--- config.mk ---
export PLATFORM = asap7
export DESIGN_NAME = servo_sequencer_flat
export DESIGN_NICKNAME = d
export VERILOG_FILES = /design/src/rtl/servo_if.sv /design/src/rtl/servo_sequencer.sv /design/src/flat_wrapper.sv
export SDC_FILE = /design/constraint.sdc
export NUM_CORES = 1
export LEC_CHECK = 0
export ABC_CLOCK_PERIOD_IN_PS = 230
export BUFFER_PORTS_ARGS = -buffer_cell BUFx3_ASAP7_75t_R
export CORE_ASPECT_RATIO = 1.25
export CORE_MARGIN = 1
export CORE_UTILIZATION = 47
export CORNER = BC
export CTS_BUF_LIST = BUFx4_ASAP7_75t_R
export DETAILED_ROUTE_END_ITERATION = 10
export PLACE_DENSITY = 0.77
export SLEW_MARGIN = 30
export SYNTH_ARGS = -nofsm -noshare
export SYNTH_HDL_FRONTEND = slang
export SYNTH_SLANG_ARGS = --single-unit
--- constraint.sdc ---
# times in ps, capacitances in fF
create_clock -name clk -period 230 [get_ports clk]
set_input_delay 46 -clock clk [delete_from_list [all_inputs] [get_ports clk]]
set_output_delay 46 -clock clk [all_outputs]
set_load 0.5 [all_outputs]
--- src/rtl/servo_if.sv ---
// Servo loop control bus: sequencer <-> PWM / ADC / PID / current monitor.
// The sequencer connects as slave; the surrounding loop drives the master side.
interface servo_if #(
   parameter int unsigned DUTY_W = 18
);
   logic              enable;
   logic              period_end;
   logic              adc_done;
   logic              pid_valid;
   logic [DUTY_W-1:0] pid_duty;
   logic              current_high;
   logic              clear_lockout;
   logic              adc_start;
   logic              pid_en;
   logic              pid_clr;
   logic [DUTY_W-1:0] duty_cmd;
   logic              duty_load;
   logic              fault;
   logic              lockout;
   logic [2:0]        state;

   modport master (
      output enable, period_end, adc_done, pid_valid, pid_duty, current_high, clear_lockout,
      input  adc_start, pid_en, pid_clr, duty_cmd, duty_load, fault, lockout, state
   );

   modport slave (
      input  enable, period_end, adc_done, pid_valid, pid_duty, current_high, clear_lockout,
      output adc_start, pid_en, pid_clr, duty_cmd, duty_load, fault, lockout, state
   );
endinterface

--- src/rtl/servo_sequencer.sv ---
// Per-PWM-period sequencer: sample -> PID step -> saturate -> load at next
// boundary, with over-current trip, cooldown, bounded retries and lockout.
module servo_sequencer #(
   parameter int unsigned DUTY_W          = 18,
   parameter int unsigned DUTY_MAX        = 2**18-1,
   parameter int unsigned ADC_TIMEOUT     = 255,
   parameter int unsigned PID_TIMEOUT     = 63,
   parameter int unsigned COOLDOWN_CYCLES = 1000,
   parameter int unsigned MAX_RETRIES     = 3,
   parameter int unsigned GOOD_PERIODS    = 16
) (
   input  logic     clk,
   input  logic     rst,
   servo_if.slave   bus
);
   localparam int unsigned TMR_MAX = (ADC_TIMEOUT > PID_TIMEOUT) ? ADC_TIMEOUT : PID_TIMEOUT;
   localparam int TMR_W  = $clog2(TMR_MAX + 1);
   localparam int COOL_W = $clog2(COOLDOWN_CYCLES + 1);
   localparam int RTY_W  = $clog2(MAX_RETRIES + 2);
   localparam int GOOD_W = $clog2(GOOD_PERIODS + 1);

   localparam logic [DUTY_W-1:0] DMAX      = DUTY_W'(DUTY_MAX);
   localparam logic [TMR_W-1:0]  ADC_LAST  = TMR_W'(ADC_TIMEOUT - 1);
   localparam logic [TMR_W-1:0]  PID_LAST  = TMR_W'(PID_TIMEOUT - 1);
   localparam logic [COOL_W-1:0] COOL_INIT = COOL_W'(COOLDOWN_CYCLES);
   localparam logic [RTY_W-1:0]  RTY_SAT   = RTY_W'(MAX_RETRIES + 1);
   localparam logic [RTY_W-1:0]  RTY_LIM   = RTY_W'(MAX_RETRIES);
   localparam logic [GOOD_W-1:0] GOOD_LAST = GOOD_W'(GOOD_PERIODS - 1);

   typedef enum logic [2:0] {
      S_IDLE    = 3'd0,
      S_SAMPLE  = 3'd1,
      S_COMPUTE = 3'd2,
      S_WAIT    = 3'd3,
      S_FAULT   = 3'd4,
      S_LOCKOUT = 3'd5
   } state_t;

   state_t              state_q, state_d;
   logic [DUTY_W-1:0]   duty_q, duty_d, held_q, held_d;
   logic [TMR_W-1:0]    timer_q, timer_d;
   logic [COOL_W-1:0]   cool_q, cool_d;
   logic [RTY_W-1:0]    retry_q, retry_d, retry_inc;
   logic [GOOD_W-1:0]   good_q, good_d;
   logic                adc_start_q, adc_start_d, pid_en_q, pid_en_d;
   logic                pid_clr_q, pid_clr_d, duty_load_q, duty_load_d;
   logic                fault_q, lockout_q;
   logic                trip, stop;

   // Next-state and next-output decode; trip/stop are applied last because
   // over-current and enable loss override whatever the state proposed.
   always_comb begin
      state_d     = state_q;
      duty_d      = duty_q;
      held_d      = held_q;
      timer_d     = '0;
      cool_d      = cool_q;
      retry_d     = retry_q;
      good_d      = good_q;
      adc_start_d = 1'b0;
      pid_en_d    = 1'b0;
      pid_clr_d   = 1'b0;
      duty_load_d = 1'b0;
      trip        = 1'b0;
      stop        = 1'b0;
      retry_inc   = (retry_q == RTY_SAT) ? retry_q : retry_q + 1'b1;

      case (state_q)
         S_IDLE: begin
            duty_d = '0;
            if (bus.current_high) trip = 1'b1;
            else if (bus.enable && bus.period_end) begin
               state_d     = S_SAMPLE;
               adc_start_d = 1'b1;
            end
         end
         S_SAMPLE: begin
            timer_d = timer_q + 1'b1;
            if (bus.current_high) trip = 1'b1;
            else if (!bus.enable) stop = 1'b1;
            else if (bus.adc_done) begin
               state_d  = S_COMPUTE;
               pid_en_d = 1'b1;
               timer_d  = '0;
            end
            else if (timer_q == ADC_LAST) trip = 1'b1;
         end
         S_COMPUTE: begin
            timer_d = timer_q + 1'b1;
            if (bus.current_high) trip = 1'b1;
            else if (!bus.enable) stop = 1'b1;
            else if (bus.pid_valid) begin
               held_d  = (bus.pid_duty > DMAX) ? DMAX : bus.pid_duty;
               state_d = S_WAIT;
               timer_d = '0;
            end
            else if (timer_q == PID_LAST) trip = 1'b1;
         end
         S_WAIT: begin
            if (bus.current_high) trip = 1'b1;
            else if (!bus.enable) stop = 1'b1;
            else if (bus.period_end) begin
               // Load this period's duty and start the next sample together.
               duty_d      = held_q;
               duty_load_d = 1'b1;
               adc_start_d = 1'b1;
               state_d     = S_SAMPLE;
               if (good_q >= GOOD_LAST) begin
                  good_d  = '0;
                  retry_d = '0;
               end else begin
                  good_d = good_q + 1'b1;
               end
            end
         end
         S_FAULT: begin
            duty_d = '0;
            if (bus.current_high) cool_d = COOL_INIT;
            else if (cool_q <= COOL_W'(1)) begin
               cool_d  = '0;
               state_d = S_IDLE;
            end
            else cool_d = cool_q - 1'b1;
         end
         S_LOCKOUT: begin
            duty_d = '0;
            if (bus.clear_lockout) begin
               state_d = S_IDLE;
               retry_d = '0;
            end
         end
         default: begin
            state_d = S_IDLE;
            duty_d  = '0;
         end
      endcase

      if (trip) begin
         retry_d     = retry_inc;
         state_d     = (retry_inc > RTY_LIM) ? S_LOCKOUT : S_FAULT;
         cool_d      = COOL_INIT;
         duty_d      = '0;
         duty_load_d = 1'b1;
         pid_clr_d   = 1'b1;
         good_d      = '0;
         timer_d     = '0;
      end else if (stop) begin
         state_d     = S_IDLE;
         duty_d      = '0;
         duty_load_d = 1'b1;
         pid_clr_d   = 1'b1;
         good_d      = '0;
         timer_d     = '0;
      end
   end

   // State and output registers; reset emits no pulses.
   always_ff @(posedge clk) begin
      if (rst) begin
         state_q     <= S_IDLE;
         duty_q      <= '0;
         held_q      <= '0;
         timer_q     <= '0;
         cool_q      <= '0;
         retry_q     <= '0;
         good_q      <= '0;
         adc_start_q <= 1'b0;
         pid_en_q    <= 1'b0;
         pid_clr_q   <= 1'b0;
         duty_load_q <= 1'b0;
         fault_q     <= 1'b0;
         lockout_q   <= 1'b0;
      end else begin
         state_q     <= state_d;
         duty_q      <= duty_d;
         held_q      <= held_d;
         timer_q     <= timer_d;
         cool_q      <= cool_d;
         retry_q     <= retry_d;
         good_q      <= good_d;
         adc_start_q <= adc_start_d;
         pid_en_q    <= pid_en_d;
         pid_clr_q   <= pid_clr_d;
         duty_load_q <= duty_load_d;
         fault_q     <= (state_d == S_FAULT) || (state_d == S_LOCKOUT);
         lockout_q   <= (state_d == S_LOCKOUT);
      end
   end

   assign bus.state     = state_q;
   assign bus.duty_cmd  = duty_q;
   assign bus.adc_start = adc_start_q;
   assign bus.pid_en    = pid_en_q;
   assign bus.pid_clr   = pid_clr_q;
   assign bus.duty_load = duty_load_q;
   assign bus.fault     = fault_q;
   assign bus.lockout   = lockout_q;
endmodule

--- src/flat_wrapper.sv ---
// flat-port wrapper written by rule: the top's interface ports become plain ports
module servo_sequencer_flat 
#(
   parameter int unsigned DUTY_W          = 18,
   parameter int unsigned DUTY_MAX        = 2**18-1,
   parameter int unsigned ADC_TIMEOUT     = 255,
   parameter int unsigned PID_TIMEOUT     = 63,
   parameter int unsigned COOLDOWN_CYCLES = 1000,
   parameter int unsigned MAX_RETRIES     = 3,
   parameter int unsigned GOOD_PERIODS    = 16
)
  (clk, rst, bus_enable, bus_period_end, bus_adc_done, bus_pid_valid, bus_pid_duty, bus_current_high, bus_clear_lockout, bus_adc_start, bus_pid_en, bus_pid_clr, bus_duty_cmd, bus_duty_load, bus_fault, bus_lockout, bus_state);
  servo_if #(.DUTY_W(DUTY_W)) bus_i ();
  input  logic clk;
  input  logic rst;
  input wire logic [$bits(bus_i.enable)-1:0] bus_enable;
  input wire logic [$bits(bus_i.period_end)-1:0] bus_period_end;
  input wire logic [$bits(bus_i.adc_done)-1:0] bus_adc_done;
  input wire logic [$bits(bus_i.pid_valid)-1:0] bus_pid_valid;
  input wire logic [$bits(bus_i.pid_duty)-1:0] bus_pid_duty;
  input wire logic [$bits(bus_i.current_high)-1:0] bus_current_high;
  input wire logic [$bits(bus_i.clear_lockout)-1:0] bus_clear_lockout;
  output wire logic [$bits(bus_i.adc_start)-1:0] bus_adc_start;
  output wire logic [$bits(bus_i.pid_en)-1:0] bus_pid_en;
  output wire logic [$bits(bus_i.pid_clr)-1:0] bus_pid_clr;
  output wire logic [$bits(bus_i.duty_cmd)-1:0] bus_duty_cmd;
  output wire logic [$bits(bus_i.duty_load)-1:0] bus_duty_load;
  output wire logic [$bits(bus_i.fault)-1:0] bus_fault;
  output wire logic [$bits(bus_i.lockout)-1:0] bus_lockout;
  output wire logic [$bits(bus_i.state)-1:0] bus_state;
  assign bus_i.enable = bus_enable;
  assign bus_i.period_end = bus_period_end;
  assign bus_i.adc_done = bus_adc_done;
  assign bus_i.pid_valid = bus_pid_valid;
  assign bus_i.pid_duty = bus_pid_duty;
  assign bus_i.current_high = bus_current_high;
  assign bus_i.clear_lockout = bus_clear_lockout;
  assign bus_adc_start = bus_i.adc_start;
  assign bus_pid_en = bus_i.pid_en;
  assign bus_pid_clr = bus_i.pid_clr;
  assign bus_duty_cmd = bus_i.duty_cmd;
  assign bus_duty_load = bus_i.duty_load;
  assign bus_fault = bus_i.fault;
  assign bus_lockout = bus_i.lockout;
  assign bus_state = bus_i.state;
  servo_sequencer #(.DUTY_W(DUTY_W), .DUTY_MAX(DUTY_MAX), .ADC_TIMEOUT(ADC_TIMEOUT), .PID_TIMEOUT(PID_TIMEOUT), .COOLDOWN_CYCLES(COOLDOWN_CYCLES), .MAX_RETRIES(MAX_RETRIES), .GOOD_PERIODS(GOOD_PERIODS)) u_core (.clk(clk), .rst(rst), .bus(bus_i));
endmodule
--- asap7_excerpts/config.mk ---
# Some lines of asap7/config.mk
# The design's config.mk overrides what is set with ?=.
export DONT_USE_CELLS          = *x1p*_ASAP7* *xp*_ASAP7*
export DONT_USE_CELLS          += SDF* ICG*
export MIN_ROUTING_LAYER       ?= M2
export MIN_CLK_ROUTING_LAYER   ?= M4
export MAX_ROUTING_LAYER       ?= M7
--- asap7_excerpts/tech.lef ---
# Some lines of asap7/lef/asap7_tech_1x_201209.lef
LAYER M2
  TYPE ROUTING ;
  DIRECTION HORIZONTAL ;
  WIDTH 0.018 ;
  PITCH 0.045 0.036 ;
END M2
LAYER M3
  TYPE ROUTING ;
  DIRECTION VERTICAL ;
  PITCH 0.036 ;
  WIDTH 0.018 ;
END M3
LAYER M4
  TYPE ROUTING ;
  DIRECTION HORIZONTAL ;
  PITCH 0.048 ;
  WIDTH 0.024 ;
END M4
LAYER M5
  TYPE ROUTING ;
  DIRECTION VERTICAL ;
  PITCH 0.048 ;
  WIDTH 0.024 ;
END M5
LAYER M6
  TYPE ROUTING ;
  DIRECTION HORIZONTAL ;
  PITCH 0.064 ;
  WIDTH 0.032 ;
END M6
LAYER M7
  TYPE ROUTING ;
  DIRECTION VERTICAL ;
  PITCH 0.064 ;
  WIDTH 0.032 ;
  TYPE ROUTING ;
  DIRECTION VERTICAL ;
END M7
# Some lines of asap7/lef/asap7sc7p5t_28_R_1x_220121a.lef
SITE asap7sc7p5t
  CLASS CORE ;
  SIZE 0.054 BY 0.270 ;
END asap7sc7p5t
--- asap7_excerpts/setRC.tcl ---
# Some lines of asap7/setRC.tcl
# Resistance in kohm and capacitance in fF, per um of wire. Final timing uses extracted values instead.
set_layer_rc -layer M2 -resistance 4.62311E-02 -capacitance 1.84542E-01
set_layer_rc -layer M3 -resistance 3.63251E-02 -capacitance 1.53955E-01
set_layer_rc -layer M4 -resistance 2.03083E-02 -capacitance 1.89434E-01
set_layer_rc -layer M5 -resistance 1.93005E-02 -capacitance 1.71593E-01
set_layer_rc -layer M6 -resistance 1.18619E-02 -capacitance 1.76146E-01
set_layer_rc -layer M7 -resistance 1.25311E-02 -capacitance 1.47030E-01
set_wire_rc -signal -resistance 3.23151E-02 -capacitance 1.73323E-01
set_wire_rc -clock -resistance 5.13971E-02 -capacitance 1.44549E-01
--- asap7_excerpts/cells.lib ---
/* An excerpt, not the whole library; the values are those that the flow read. It holds, for a
   selection of cell families, the type with the most total area after synthesis of the first run.
   Some cells of the worst setup path after layout of the first run are included. Some of that
   path's arcs have their delay table, with only the index points near the path's slews and loads.
   Where several tables fit an arc's edges, the slowest sets its delay; tables that set no delay on
   this path are left out. All files have the units and conditions of the first. Other cells,
   attributes and tables are omitted. */
/* asap7/lib/NLDM/asap7sc7p5t_AO_RVT_FF_nldm_211120.lib.gz */
library (asap7sc7p5t_AO_RVT_FF_nldm_211120) {
  delay_model : table_lookup;
  capacitive_load_unit (1,ff);
  leakage_power_unit : "1pW";
  time_unit : "1ps";
  voltage_unit : "1V";
  nom_temperature : 0;
  nom_voltage : 0.77;
  operating_conditions (PVT_0P77V_0C) {
    process : 1;
    temperature : 0;
    voltage : 0.77;
  }
  lu_table_template (delay_template_7x7_x1) {
    variable_1 : input_net_transition;
    variable_2 : total_output_net_capacitance;
  }
  cell (AO32x1_ASAP7_75t_R) {
    area : 0.11664;
    pin (Y) {
      direction : output;
      function : "(A1 * A2 * A3) + (B1 * B2)";
      max_capacitance : 46.08;
      timing () {
        related_pin : "B1";
        timing_sense : positive_unate;
        timing_type : combinational;
        when : "(A1 * A2 * !A3 * B2)";
        cell_fall (delay_template_7x7_x1) {
          index_1 ("10, 20");
          index_2 ("2.88, 5.76");
          values ( \
            "28.2935, 35.5309", \
            "31.3918, 38.6224" \
          );
        }
      }
    }
    pin (A1) {
      direction : input;
      capacitance : 0.555933;
      rise_capacitance : 0.551033;
      fall_capacitance : 0.555933;
    }
    pin (A2) {
      direction : input;
      capacitance : 0.469737;
      rise_capacitance : 0.469737;
      fall_capacitance : 0.466388;
    }
    pin (A3) {
      direction : input;
      capacitance : 0.517448;
      rise_capacitance : 0.517448;
      fall_capacitance : 0.513832;
    }
    pin (B1) {
      direction : input;
      capacitance : 0.485909;
      rise_capacitance : 0.485159;
      fall_capacitance : 0.485909;
    }
    pin (B2) {
      direction : input;
      capacitance : 0.443089;
      rise_capacitance : 0.443089;
      fall_capacitance : 0.437955;
    }
  }
}
/* asap7/lib/NLDM/asap7sc7p5t_INVBUF_RVT_FF_nldm_220122.lib.gz */
library (asap7sc7p5t_INVBUF_RVT_FF_nldm_211120) {
  lu_table_template (delay_template_7x7_x1) {
    variable_1 : input_net_transition;
    variable_2 : total_output_net_capacitance;
  }
  cell (BUFx6f_ASAP7_75t_R) {
    area : 0.1458;
    pin (Y) {
      direction : output;
      function : "A";
      max_capacitance : 184.32;
      timing () {
        related_pin : "A";
        timing_sense : positive_unate;
        timing_type : combinational;
        cell_fall (delay_template_7x7_x1) {
          index_1 ("5, 10, 20, 40");
          index_2 ("23.04, 46.08");
          values ( \
            "20.8956, 30.1405", \
            "22.5971, 31.841", \
            "25.6444, 34.9128", \
            "30.38, 39.6808" \
          );
        }
      }
    }
    pin (A) {
      direction : input;
      capacitance : 1.33316;
      rise_capacitance : 1.33316;
      fall_capacitance : 1.32962;
    }
  }
}
/* asap7/lib/NLDM/asap7sc7p5t_OA_RVT_FF_nldm_211120.lib.gz */
library (asap7sc7p5t_OA_RVT_FF_nldm_211120) {
  cell (OA211x2_ASAP7_75t_R) {
    area : 0.11664;
    leakage_power () {
      value : 109.87;
    }
    pin (Y) {
      direction : output;
      function : "(A1 * B * C) + (A2 * B * C)";
      max_capacitance : 92.16;
    }
    pin (A1) {
      direction : input;
      capacitance : 0.541166;
      rise_capacitance : 0.536639;
      fall_capacitance : 0.541166;
    }
    pin (A2) {
      direction : input;
      capacitance : 0.570419;
      rise_capacitance : 0.570067;
      fall_capacitance : 0.570419;
    }
    pin (B) {
      direction : input;
      capacitance : 0.437017;
      rise_capacitance : 0.437017;
      fall_capacitance : 0.430291;
    }
    pin (C) {
      direction : input;
      capacitance : 0.447261;
      rise_capacitance : 0.447261;
      fall_capacitance : 0.439142;
    }
  }
}
/* asap7/lib/NLDM/asap7sc7p5t_SIMPLE_RVT_FF_nldm_211120.lib.gz */
library (asap7sc7p5t_SIMPLE_RVT_FF_nldm_250407) {
  lu_table_template (delay_template_7x7) {
    variable_1 : input_net_transition;
    variable_2 : total_output_net_capacitance;
  }
  cell (AND3x1_ASAP7_75t_R) {
    area : 0.08748;
    pin (Y) {
      direction : output;
      function : "(A * B * C)";
      max_capacitance : 46.08;
      timing () {
        related_pin : "C";
        timing_sense : positive_unate;
        timing_type : combinational;
        cell_fall (delay_template_7x7) {
          index_1 ("40, 80, 160");
          index_2 ("0.72, 1.44, 2.88");
          values ( \
            "20.0091, 22.0642, 25.6933", \
            "25.5281, 27.711, 31.4229", \
            "33.1798, 35.5966, 39.5165" \
          );
        }
      }
    }
    pin (A) {
      direction : input;
      capacitance : 0.653322;
      rise_capacitance : 0.652422;
      fall_capacitance : 0.653322;
    }
    pin (B) {
      direction : input;
      capacitance : 0.612447;
      rise_capacitance : 0.612447;
      fall_capacitance : 0.601276;
    }
    pin (C) {
      direction : input;
      capacitance : 0.645417;
      rise_capacitance : 0.645417;
      fall_capacitance : 0.633478;
    }
  }
  cell (NAND2x1_ASAP7_75t_R) {
    area : 0.08748;
    cell_leakage_power : 73.0228;
    leakage_power () {
      value : 73.0228;
    }
    pin (Y) {
      direction : output;
      function : "(!A) + (!B)";
      max_capacitance : 46.08;
    }
    pin (A) {
      direction : input;
      capacitance : 1.07898;
      rise_capacitance : 1.07898;
      fall_capacitance : 1.04531;
    }
    pin (B) {
      direction : input;
      capacitance : 1.08055;
      rise_capacitance : 1.07894;
      fall_capacitance : 1.08055;
    }
  }
  cell (OR3x1_ASAP7_75t_R) {
    area : 0.08748;
    pin (Y) {
      direction : output;
      function : "(A) + (B) + (C)";
      max_capacitance : 46.08;
      timing () {
        related_pin : "B";
        timing_sense : positive_unate;
        timing_type : combinational;
        cell_fall (delay_template_7x7) {
          index_1 ("10, 20");
          index_2 ("1.44, 2.88");
          values ( \
            "22.8326, 27.0857", \
            "25.0305, 29.2927" \
          );
        }
      }
    }
    pin (A) {
      direction : input;
      capacitance : 0.653695;
      rise_capacitance : 0.653695;
      fall_capacitance : 0.652467;
    }
    pin (B) {
      direction : input;
      capacitance : 0.613187;
      rise_capacitance : 0.60146;
      fall_capacitance : 0.613187;
    }
    pin (C) {
      direction : input;
      capacitance : 0.646268;
      rise_capacitance : 0.633163;
      fall_capacitance : 0.646268;
    }
  }
}
/* asap7/lib/NLDM/asap7sc7p5t_SEQ_RVT_FF_nldm_220123.lib */
library (asap7sc7p5t_SEQ_RVT_FF_nldm_220123) {
  lu_table_template (delay_template_7x7) {
    variable_1 : input_net_transition;
    variable_2 : total_output_net_capacitance;
  }
  cell (DFFHQNx1_ASAP7_75t_R) {
    area : 0.2916;
    leakage_power () {
      value : 150.698;
    }
    pin (QN) {
      direction : output;
      function : "IQN";
      max_capacitance : 46.08;
      timing () {
        related_pin : "CLK";
        timing_sense : non_unate;
        timing_type : rising_edge;
        cell_fall (delay_template_7x7) {
          index_1 ("5, 10, 20, 40");
          index_2 ("5.76, 11.52, 23.04");
          values ( \
            "50.4255, 65.2031, 92.4605", \
            "51.954, 66.7169, 93.9906", \
            "54.6668, 69.46, 96.7046", \
            "58.5865, 73.3693, 100.627" \
          );
        }
      }
    }
    pin (CLK) {
      direction : input;
      capacitance : 0.52201;
      rise_capacitance : 0.517449;
      fall_capacitance : 0.52201;
    }
    pin (D) {
      direction : input;
      capacitance : 0.62135;
      rise_capacitance : 0.62135;
      fall_capacitance : 0.619256;
    }
    ff (IQN,IQNN) {
      clocked_on : "CLK";
      next_state : "!D";
    }
  }
}
Word level (Yosys, flattened, before mapping)
Cells that the tools add are included.

storage, ports and cells
  register bits = 71
  output and inout port bits = 27
  memories = 0
  ROM bits = 0
  input port bits = 26
  bits in writable memories = 0
  latch bits = 0
  word-level logic and storage cells = 125

operators by class
  muxes and demuxes = 67
  reductions and logical operators = 15
  eq/ne operators = 18
  divide/modulo/power cells = 0
  shift-type cells = 0
  $mul = 0
  add/sub/neg operators = 4
  order comparisons = 3
  bitwise gates (word level) = 4

operators by type and width
  kind                     number
  $mux W3                  23
  $mux W18                 3
  $mux W8                  6
  $mux W10                 4
  $pmux W18 S2             1
  $mux W1                  24
  $pmux W3 S6              1
  $pmux W8 S2              1
  $eq A3 B3 Y1 const B     5
  $ne A3 B2 Y1 const B     4
  $reduce_and A4 Y1        3
  $le A10 B1 Y1 const B    1
  $sub A10 B1 Y10 const B  1
  $add A8 B1 Y8 const B    1
  $eq A8 B6 Y1 const B     1
  $eq A8 B8 Y1 const B     1
  $eq A3 B2 Y1 const B     2
  $ne A2 B2 Y1 const B     3
  $pmux W3 S2              1
  $reduce_and A6 Y1        1
  $reduce_or A2 Y1         3
  $reduce_or A3 Y1         2
  $add A5 B1 Y5 const B    1
  $ge A5 B4 Y1 const B     1
  other kinds (14)         17

Logic depth before layout (Yosys ltp)
Gate-level depths: netlist of the first run.

  depth in word-level cells = 9
  mapped depth = 9

Least setup slack after synthesis of the first run
Ideal clock, no wire load.

  path kind = input -> register
  start point = input bus_current_high
  end point = register u_core.duty_q[3] (netlist: u_core.bus.duty_cmd[3])
  library setup time = 15.4 ps
  data arrival time = 198.9 ps
  required time = 214.6 ps
  slack = 15.7 ps
  path buffers = 3
  stages on the path = 8
  cells stage by stage = BUFx4f OR3x1 OA211x2 OR2x2 BUFx3 BUFx2 OR3x1 AOI21x1

on the way
  cells in the longest elaborated chain, start to end = 3

RTL lines
  item                                    RTL line                text
  start: declaration                      flat_wrapper.sv:21      input wire logic [$bits(bus_i.current_high)-1:0] bus_current_high;
  $mux W1, on equally long branches       -
  $pmux W1 S3 or $mux W1 (tied branches)  -
  $reduce_or A3 Y1 (no line)              -
  end signal: assignment                  servo_sequencer.sv:175  duty_q <= duty_d;
  end: declaration                        servo_sequencer.sv:40   logic [DUTY_W-1:0] duty_q, duty_d, held_q, held_d;

Several ways; a longest one is shown, not always the timed one.
A chain may end at the register's enable or synchronous reset.

Worst setup path in the final report of the first run
  start point = register u_core.state_q[2] (netlist: u_core.bus.state[2])
  end point = register u_core.duty_q[7] (netlist: u_core.bus.duty_cmd[7])

on the way
  cells in the longest elaborated chain, start to end = 4

RTL lines
  item                                                             RTL line                text
  start: declaration                                               servo_sequencer.sv:39   state_t state_q, state_d;
  start signal: assignment                                         servo_sequencer.sv:174  state_q <= state_d;
  $eq A3 B2 Y1 (tied with other cells)                             servo_sequencer.sv:68   case (state_q)
  $reduce_or A2 Y1 (no line) or $reduce_or A3 Y1 (tied branches)   -
  $pmux W1 S3 (tied with other cells)                              servo_sequencer.sv:68
  $reduce_or A3 Y1 (no line) or $reduce_and A4 Y1 (tied branches)  -

Several ways; a longest one is shown, not always the timed one.

The excerpt's cells in the synthesized netlist of the first run
cells by type
  library cell                   number  area (µm²)
  DFFHQNx1                       69      20.120
  NAND2x1                        45      3.937
  OA211x2                        24      2.799
  OR3x1                          28      2.449
  AND3x1                         23      2.012
  BUFx6f                         3       0.437
  AO32x1                         3       0.350
  types not in the excerpt (23)  177     15.848
  all cells                      372     47.954

Cell delays on the worst setup path of the routed design of the first run
Extracted parasitics: loads include the wires, and delays are computed at the effective capacitance, not at the whole load.

start of the path
  path kind = register -> register
  launch clock arrival = 44.8 ps

arc by arc
  library cell  pins       edges         input wire delay (ps)  slew at the input (ps)  fanout  output load (fF)  cell delay (ps)  arrival at the output (ps)
  DFFHQNx1      CLK -> QN  rise -> fall  0.0                    15.6                    9       7.28              56.8             101.6
  AND3x1        C -> Y     fall -> fall  1.1                    47.7                    3       2.02              24.6             127.3
  AO32x1        B1 -> Y    fall -> fall  0.2                    13.4                    3       3.25              30.1             157.5
  AO22x2        B1 -> Y    fall -> fall  0.4                    21.2                    6       4.08              27.8             185.7
  OR3x1         B -> Y     fall -> fall  0.4                    15.6                    1       1.44              24.0             210.1
  BUFx6f        A -> Y     fall -> fall  0.1                    12.6                    17      23.98             21.5             231.7
  AOI21x1       B -> Y     fall -> rise  5.5                    30.9                    1       0.75              13.3             250.6

end of the path
  data arrival time = 250.6 ps
  required time = 266.5 ps
  slack = 15.9 ps

==> results.rst, run 1 <==
.. list-table::
   :header-rows: 1

   * - Metric
     - Value
   * - Pre-antenna DRT Iters
     - 3
   * - Number of warning messages in the yosys log
     - 1
   * - Seq/Total Area, Yosys
     - about two fifths
   * - Net count after synthesis
     - slightly below 400
   * - Number of global-route vias before repair
     - 3,213
   * - Port Buf Inserts
     - 52
   * - Slowest cell delay on critical path
     - about 57 ps
   * - Design Power
     - 0.908 mW
   * - Final TNS setup
     - 0 ps
   * - Buffers inserted during post-CTS setup optimization
     - 0
   * - Cell accounting for the most synthesized area
     - DFFHQNx1_ASAP7_75t_R
   * - Largest vdd supply drop
     - 5.55 mV
   * - Number of H-tree levels
     - 3
   * - Type of element capturing the critical path
     - flop
   * - HPWL after detailed placement
     - between 600 and 700 µm
   * - Core outline area
     - 99.2 µm²
   * - Worst Max-Slew Pin Slew
     - 52.9 ps
   * - M2 Wirelength
     - 340 µm
   * - Crit path buffers/inverters
     - 1
   * - Number of gates resized after CTS
     - 0
   * - Die Span Y
     - 13.3 µm
   * - Post-Syn Area per Cell
     - 0.129 µm²
   * - Final number of max-transition violations
     - 0
   * - Die width
     - 11.0 µm
   * - Distinct cells, synth
     - 30
   * - Row count
     - 41
   * - Arr. time, crit path
     - around 250 ps
   * - Average detailed-routed wire length per instance
     - 1.63 µm
   * - Wire length of the first global-routing pass
     - 1400 µm
   * - M4 WL post-DR
     - 62 µm
   * - Nature of the critical path startpoint
     - flop
   * - Cell area after synthesis
     - 48.0 µm²
   * - Area Growth Syn to Fin
     - 17.0%
   * - CTS root buf
     - BUFx4_ASAP7_75t_R
   * - M3 routing resource usage after global routing
     - 14.5%
   * - Fraction of M2 tracks used by global routing
     - 15.5%
   * - Most instantiated flip-flop cell in the synthesis netlist
     - DFFHQNx1_ASAP7_75t_R
   * - Largest cells by area after synthesis
     - DFFHQNx1_ASAP7_75t_R 42%, NAND2x1_ASAP7_75t_R 8.2%, OA211x2_ASAP7_75t_R 5.8%
   * - Unrepaired setup endpoints after global routing
     - false
   * - Number of buffers between clock root and the deepest sink
     - 2
   * - Count of endpoints failing hold in the final timing report
     - 0
   * - Top Family by Delay on Critical Path
     - compound AO/OA/AOI/OAI gates
   * - Share of final-layout standard cells stronger than drive strength 1
     - 37.6%
   * - Routability-driven placement congestion ratio
     - 0.502
   * - CTS tree
     - built
   * - Critical path cell sequence
     - AND3x1, AO32x1, AO22x2, OR3x1, BUFx6f, AOI21x1
   * - Total die area
     - 147 µm²
   * - Post-route clock skew
     - 4.12 ps
   * - Top post-synthesis cells by count
     - 69 x DFFHQNx1_ASAP7_75t_R, 45 x NAND2x1_ASAP7_75t_R, 38 x INVx1_ASAP7_75t_R
   * - Complex-gate fraction of the synthesized area
     - 17.7%
   * - Global routing M4 resource utilization
     - 2.46%
   * - P per Cell Area
     - approximately 16,000 nW/µm²
   * - Insertion delay to the later sink of the worst-skew pair
     - roughly 47 ps
   * - Max cap viols
     - 0
   * - Area share of the largest cell type after synthesis
     - 42.0%
   * - Fin nets
     - 457
   * - Grt peak-use layer
     - M2
   * - Remaining antenna violation count
     - 0
   * - Antenna diodes
     - 0
   * - Cell with the most instances after synthesis
     - DFFHQNx1_ASAP7_75t_R
   * - Worst endpoint required time
     - 267 ps
   * - Maximum number of pins on one net before global-route repair
     - 35
   * - Fraction of synthesized cell area in xor and xnor cells
     - 3.01%
   * - Peak fanout along the critical path
     - 17
   * - #FFs+latches synth
     - between 60 and 70
   * - Initial DRC Count
     - 63
   * - Maximum achievable frequency
     - 4.67 GHz
   * - Routed M3 length
     - 410 µm
   * - Min Clock Period, post-route
     - 214 ps
   * - Final core utilization
     - between 50% and 60%
   * - Routed via count
     - 3,294
   * - Relative slew slack
     - 83.5%
   * - Type of the worst setup path
     - flop to flop
   * - GRT Resource Usage Total
     - 7.20%
   * - Share of the cycle needed by the critical path after routing
     - 93.1%
   * - Post-synthesis share of cell area spent on and, or, nand and nor gates
     - 28.9%
   * - Final setup fails
     - 0
   * - Adder and majority cell fraction of the synthesized area
     - 0%
   * - Result of the run
     - completed
   * - Combinational family with the most area after synthesis
     - simple AND/OR/NAND/NOR gates
   * - Leakage
     - 36.6 nW
   * - Final routed wirelength across all metal layers
     - between 800 and 900 µm
   * - Number of top-level design ports
     - between 50 and 60
   * - Number of buffers added by the clock tree synthesis step
     - 9
   * - Post-Synthesis Cells
     - 372
   * - # clock sinks
     - 69
   * - Starting utilization of the core area
     - 48.3%
   * - Proportion of synthesized flip-flops having asynchronous set or reset
     - 0%
   * - Via/cell ratio
     - 6.36
   * - Worst-path clk slew
     - approximately 16 ps
   * - Congestion Overflow GR
     - 0
   * - Critical path's slowest cell
     - DFFHQNx1_ASAP7_75t_R
   * - Number of DRC violations after detailed routing
     - 0
   * - CTS hold repair buffers
     - 0
   * - Fill count
     - 533
   * - Hold WC Path Type
     - input port to flop
-- power breakdown --
part / switching (mW) / internal, mW / total [mW] / leakage [nW]
Combinational: 0.0659 / 0.0774 / 0.143 / 24.2
Clock: 0.165 / 0.123 / 0.288 / 1.07
Sequential: 0.0111 / 0.465 / 0.476 / 11.3
-- stage by stage --
step	instances	hold slack [ps]	worst slack (ps)	cell area, µm²
after floorplan	372	44.0	15.7	48.0
after global placement	502	45.6	16.0	54.6
after detailed placement	502	46.2	13.3	54.6
after CTS	518	13.5	18.5	56.1
after global routing	518	13.4	11.5	56.1
final	518	15.1	15.9	56.1
-- cells by family (layout without fill, tap and decap cells) --
kind of cell,after synthesis,after routing
compound gates,76,76
buf+inv,63,127
simple gates,155,155
flops,69,69
xor+xnor,9,9
-- cells in the final DEF, fill, tap and decap left out, drive strengths merged --
cell type	instances
NAND3	1
NAND2	45
AO221	1
AO21	11
AND5	2
OA21	9
AO32	3
OR3	28
XNOR2	5
AND3	23
OR2	8
AND2	24
AOI22	1
NOR2	13
AND4	6
OA211	24
XOR2	4
INV	45
OR4	4
DFFHQN	69
OR5	1
AOI21	22
BUF	82
AO22	1
OAI21	4
-- area by class of cell --
type,count,area [µm²],share of cell area [%]
Timing Repair Buffer,71,6.44,11.5
Tap cell,82,2.39,4.26
Clock buffer,11,1.12,2.00
Sequential cell,69,20.1,35.9
Inverter,40,1.87,3.33
Multi-Input combinational cell,240,23.8,42.4
Clock inverter,5,0.350,0.624
-- per-layer routing --
metal  share of wire, %  vias to the layer above
M7                    0                        -
M6                    0                        0
M5                  3.4                        0
M4                  7.3                       29
M3                   49                      146
M2                   40                     1754
M1                    -                     1365
-- registers in the layout, summed over array words and instances (netlist names), 3 cells and up --
signal / cells
u_core.bus.duty_cmd: 18
u_core.good_q: 4
u_core.bus.state: 3
u_core.cool_q: 10
u_core.held_q: 18
u_core.timer_q: 8
u_core.retry_q: 3
-- path summary, 6_finish.rpt --
check | slack, ps | to | startpoint | cells past startpoint
setup reg to reg | 16 | u_core.bus.duty_cmd[7] | u_core.bus.state[2] | 6
hold / removal | 15 | u_core.cool_q[5] | rst | 2
hold reg to reg | 45 | u_core.bus.duty_cmd[16] | u_core.held_q[16] | 2
setup / recovery | 16 | u_core.bus.duty_cmd[7] | u_core.bus.state[2] | 6
Power figures use the tool's default switching activity.
==> run 2, diff against run 1 <==
--- a/config.mk
+++ b/config.mk
@@ -9,11 +9,11 @@
 export BUFFER_PORTS_ARGS = -buffer_cell BUFx3_ASAP7_75t_R
 export CORE_ASPECT_RATIO = 1.25
 export CORE_MARGIN = 1
-export CORE_UTILIZATION = 47
+export CORE_UTILIZATION = 55
 export CORNER = BC
 export CTS_BUF_LIST = BUFx4_ASAP7_75t_R
 export DETAILED_ROUTE_END_ITERATION = 10
-export PLACE_DENSITY = 0.77
+export PLACE_DENSITY = 0.86
 export SLEW_MARGIN = 30
 export SYNTH_ARGS = -nofsm -noshare
 export SYNTH_HDL_FRONTEND = slang
==> results.rst, run 2 (same netlist as run 1, synthesis figures left out) <==
.. list-table::
   :header-rows: 1

   * - Metric
     - Value
   * - Worst-path clk slew
     - 19 ps (+3 ps)
   * - Number of buffers between clock root and the deepest sink
     - 2 (unchanged)
   * - Insertion delay to the later sink of the worst-skew pair
     - 47 ps (about the same)
   * - Leakage
     - 36.1 nW (-1.3%)
   * - CTS tree
     - built
   * - Worst Max-Slew Pin Slew
     - 70.9 ps (+18.0 ps)
   * - Post-route clock skew
     - 3.08 ps (-1.04 ps)
   * - Max cap viols
     - 0 (unchanged)
   * - GRT Resource Usage Total
     - 8.40% (+1.2 points)
   * - Number of cells after detailed placement
     - 491 (-2.2%)
   * - Result of the run
     - completed
   * - Area Growth Syn to Fin
     - 15.7%
   * - Starting utilization of the core area
     - 56.2% (+7.9 points)
   * - Number of global-route vias before repair
     - 3,229 (+0.50%)
   * - Die width
     - 10.4 µm (-6.2%)
   * - Type of element capturing the critical path
     - flop
   * - Average detailed-routed wire length per instance
     - 1.64 µm (+0.72%)
   * - Nature of the critical path startpoint
     - flop
   * - Routability-driven placement congestion ratio
     - 0.577 (+15%)
   * - Top Family by Delay on Critical Path
     - compound AO/OA/AOI/OAI gates
   * - Fill count
     - 471 (-12%)
   * - # clock sinks
     - 69 (unchanged)
   * - Hold WC Path Type
     - input port to flop
   * - Relative slew slack
     - 77.8% (-5.6 points)
   * - Final setup fails
     - 0 (unchanged)
   * - P_sw
     - 0.261 mW (+7.9%)
   * - M4 WL post-DR
     - 73 µm (+18%)
   * - Unrepaired setup endpoints after global routing
     - false
   * - Share of power burned in registers
     - 52.3% (-0.2 points)
   * - Critical path's slowest cell
     - DFFHQNx1_ASAP7_75t_R
   * - Commonest non-fill, non-tap cells in the layout
     - 69 x DFFHQNx1_ASAP7_75t_R, 63 x BUFx3_ASAP7_75t_R, 45 x NAND2x1_ASAP7_75t_R
   * - Clk pwr share
     - 32.6% (+0.8 points)
   * - Slowest cell delay on critical path
     - 62 ps (+6 ps)
   * - Core outline area
     - 85.3 µm² (-14%)
   * - Final TNS setup
     - 0 ps (unchanged)
   * - Share of the cycle needed by the critical path after routing
     - 95.4% (+2.4 points)
   * - Final number of max-transition violations
     - 0 (unchanged)
   * - Wire length of the first global-routing pass
     - 1410 µm (+1.1%)
   * - Routed M3 length
     - 415 µm (+1.2%)
   * - Crit path buffers/inverters
     - 2 (+1)
   * - Design Power
     - 0.913 mW (+0.58%)
   * - Combinational Power Share
     - 15.2% (-0.6 points)
   * - Pre-CTS setup slack
     - 12.9 ps (-0.404 ps)
   * - Type of the worst setup path
     - flop to flop
   * - Maximum number of pins on one net before global-route repair
     - 35 (unchanged)
   * - Final routed wirelength across all metal layers
     - 832 µm (-1.4%)
   * - Pre-antenna DRT Iters
     - 3 (unchanged)
   * - Total die area
     - 129 µm² (-12%)
   * - Die Span Y
     - 12.4 µm (-6.4%)
   * - Peak fanout along the critical path
     - 17 (unchanged)
   * - Fin nets
     - 452 (-1.1%)
   * - Remaining antenna violation count
     - 0 (unchanged)
   * - Number of top-level design ports
     - 53 (unchanged)
   * - Maximum achievable frequency
     - 4.56 GHz (-2.5%)
   * - Antenna diodes
     - 0 (unchanged)
   * - Critical path cell sequence
     - INVx5, AND3x1, AO32x1, AO22x2, OR3x1, BUFx6f, AOI21x1
   * - Number of H-tree levels
     - 3 (unchanged)
   * - Min Clock Period, post-route
     - 220 ps (+5.43 ps)
   * - M2 Wirelength
     - 315 µm (-7.4%)
   * - Port Buf Inserts
     - 52 (unchanged)
   * - Initial DRC Count
     - 61 (-3.2%)
   * - Share of final-layout standard cells stronger than drive strength 1
     - 36.9% (-0.72 points)
   * - P per Cell Area
     - 16,500 nW/µm² (+1.7%)
   * - Row count
     - 38 (-7.3%)
   * - CTS hold repair buffers
     - 0 (unchanged)
   * - Number of gates resized after CTS
     - 0 (unchanged)
   * - Number of buffers added by the clock tree synthesis step
     - 9 (unchanged)
   * - Final critical-path setup slack
     - 10.5 ps (-5.43 ps)
   * - Cell-internal power
     - 0.652 mW (-2.1%)
   * - Arr. time, crit path
     - 256 ps (+6 ps)
   * - Count of endpoints failing hold in the final timing report
     - 0 (unchanged)
   * - Buffers inserted during post-CTS setup optimization
     - 0 (unchanged)
   * - Congestion Overflow GR
     - 0 (unchanged)
   * - Worst endpoint required time
     - 267 ps (about the same)
   * - CTS root buf
     - BUFx4_ASAP7_75t_R
   * - Routed via count
     - 3,325 (+0.94%)
   * - Via/cell ratio
     - 6.56 (+3.1%)
   * - Sw frac
     - 28.6% (+1.9 points)
   * - HPWL after detailed placement
     - 619 µm (-1.6%)
   * - Largest vdd supply drop
     - 4.96 mV (-11%)
   * - Post-layout instance count excluding filler cells
     - 507 (-2.1%)
   * - Leading cell type in the layout, fill and taps excluded
     - DFFHQNx1_ASAP7_75t_R
   * - Number of DRC violations after detailed routing
     - 0 (unchanged)
-- run 2: changes by cell type in the layout (fill, tap and decap cells not counted), moves of 2 or more --
cell	delta
BUFx3_ASAP7_75t_R	-4
BUFx4_ASAP7_75t_R	-2
INVx4_ASAP7_75t_R	+2
INVx6_ASAP7_75t_R	+2
-- run 2: metrics by stage --
stage	hold slack, ps	area (µm²)	utilization [%]
2_1_floorplan	44.0	48.0	-
3_3_place_gp	45.3	54.0	63.2
3_5_place_dp	45.5	54.0	63.2
4_1_cts	11.8	55.5	65.1
5_1_grt	11.2	55.5	65.1
6_report	12.9	55.5	65.1
-- run 2: path summary, 6_finish.rpt --
path | from | to | slack, ps | depth (start not counted)
worst min-delay path | rst | u_core.cool_q[5] | 13 | 2
worst max-delay path | u_core.bus.state[0] | u_core.bus.duty_cmd[7] | 10 | 7
worst min register to register | u_core.held_q[10] | u_core.bus.duty_cmd[10] | 44 | 2
worst max register to register | u_core.bus.state[0] | u_core.bus.duty_cmd[7] | 10 | 7
-- run 2: worst reg2reg max path: stages (launching register included) --
cell	delay, ps
DFFHQNx1_ASAP7_75t_R	62
INVx5_ASAP7_75t_R	10
AND3x1_ASAP7_75t_R	16
AO32x1_ASAP7_75t_R	30
AO22x2_ASAP7_75t_R	28
OR3x1_ASAP7_75t_R	24
BUFx6f_ASAP7_75t_R	22
AOI21x1_ASAP7_75t_R	17
-- run 2: final cells by class --
type | count | area (µm²) | share of cell area [%]
clock buffer | 9 | 0.919 | 1.65
multi-input combinational | 240 | 23.8 | 42.9
clock inverter | 7 | 0.627 | 1.13
sequential | 69 | 20.1 | 36.2
inverter | 40 | 1.87 | 3.36
timing repair buffer | 66 | 5.95 | 10.7
tap | 76 | 2.22 | 3.99
-- run 2: power by group through the flow --
stage / registers [mW] / logic, mW / clock network [mW]
global placement: 0.494 / 0.137 / 0
global route: 0.477 / 0.144 / 0.317
detailed placement: 0.494 / 0.138 / 0
finish: 0.477 / 0.139 / 0.297
CTS: 0.477 / 0.139 / 0.301
floorplan: 0.491 / 0.116 / 0
-- run 2: layer usage --
layer,vias up,part of all wire (%),global-route usage (%)
M1,1355,-,-
M2,1761,38,17.9
M3,173,50,17.1
M6,0,0,0
M7,-,0,0
M5,0,3.2,2.83
M4,36,8.8,3.17
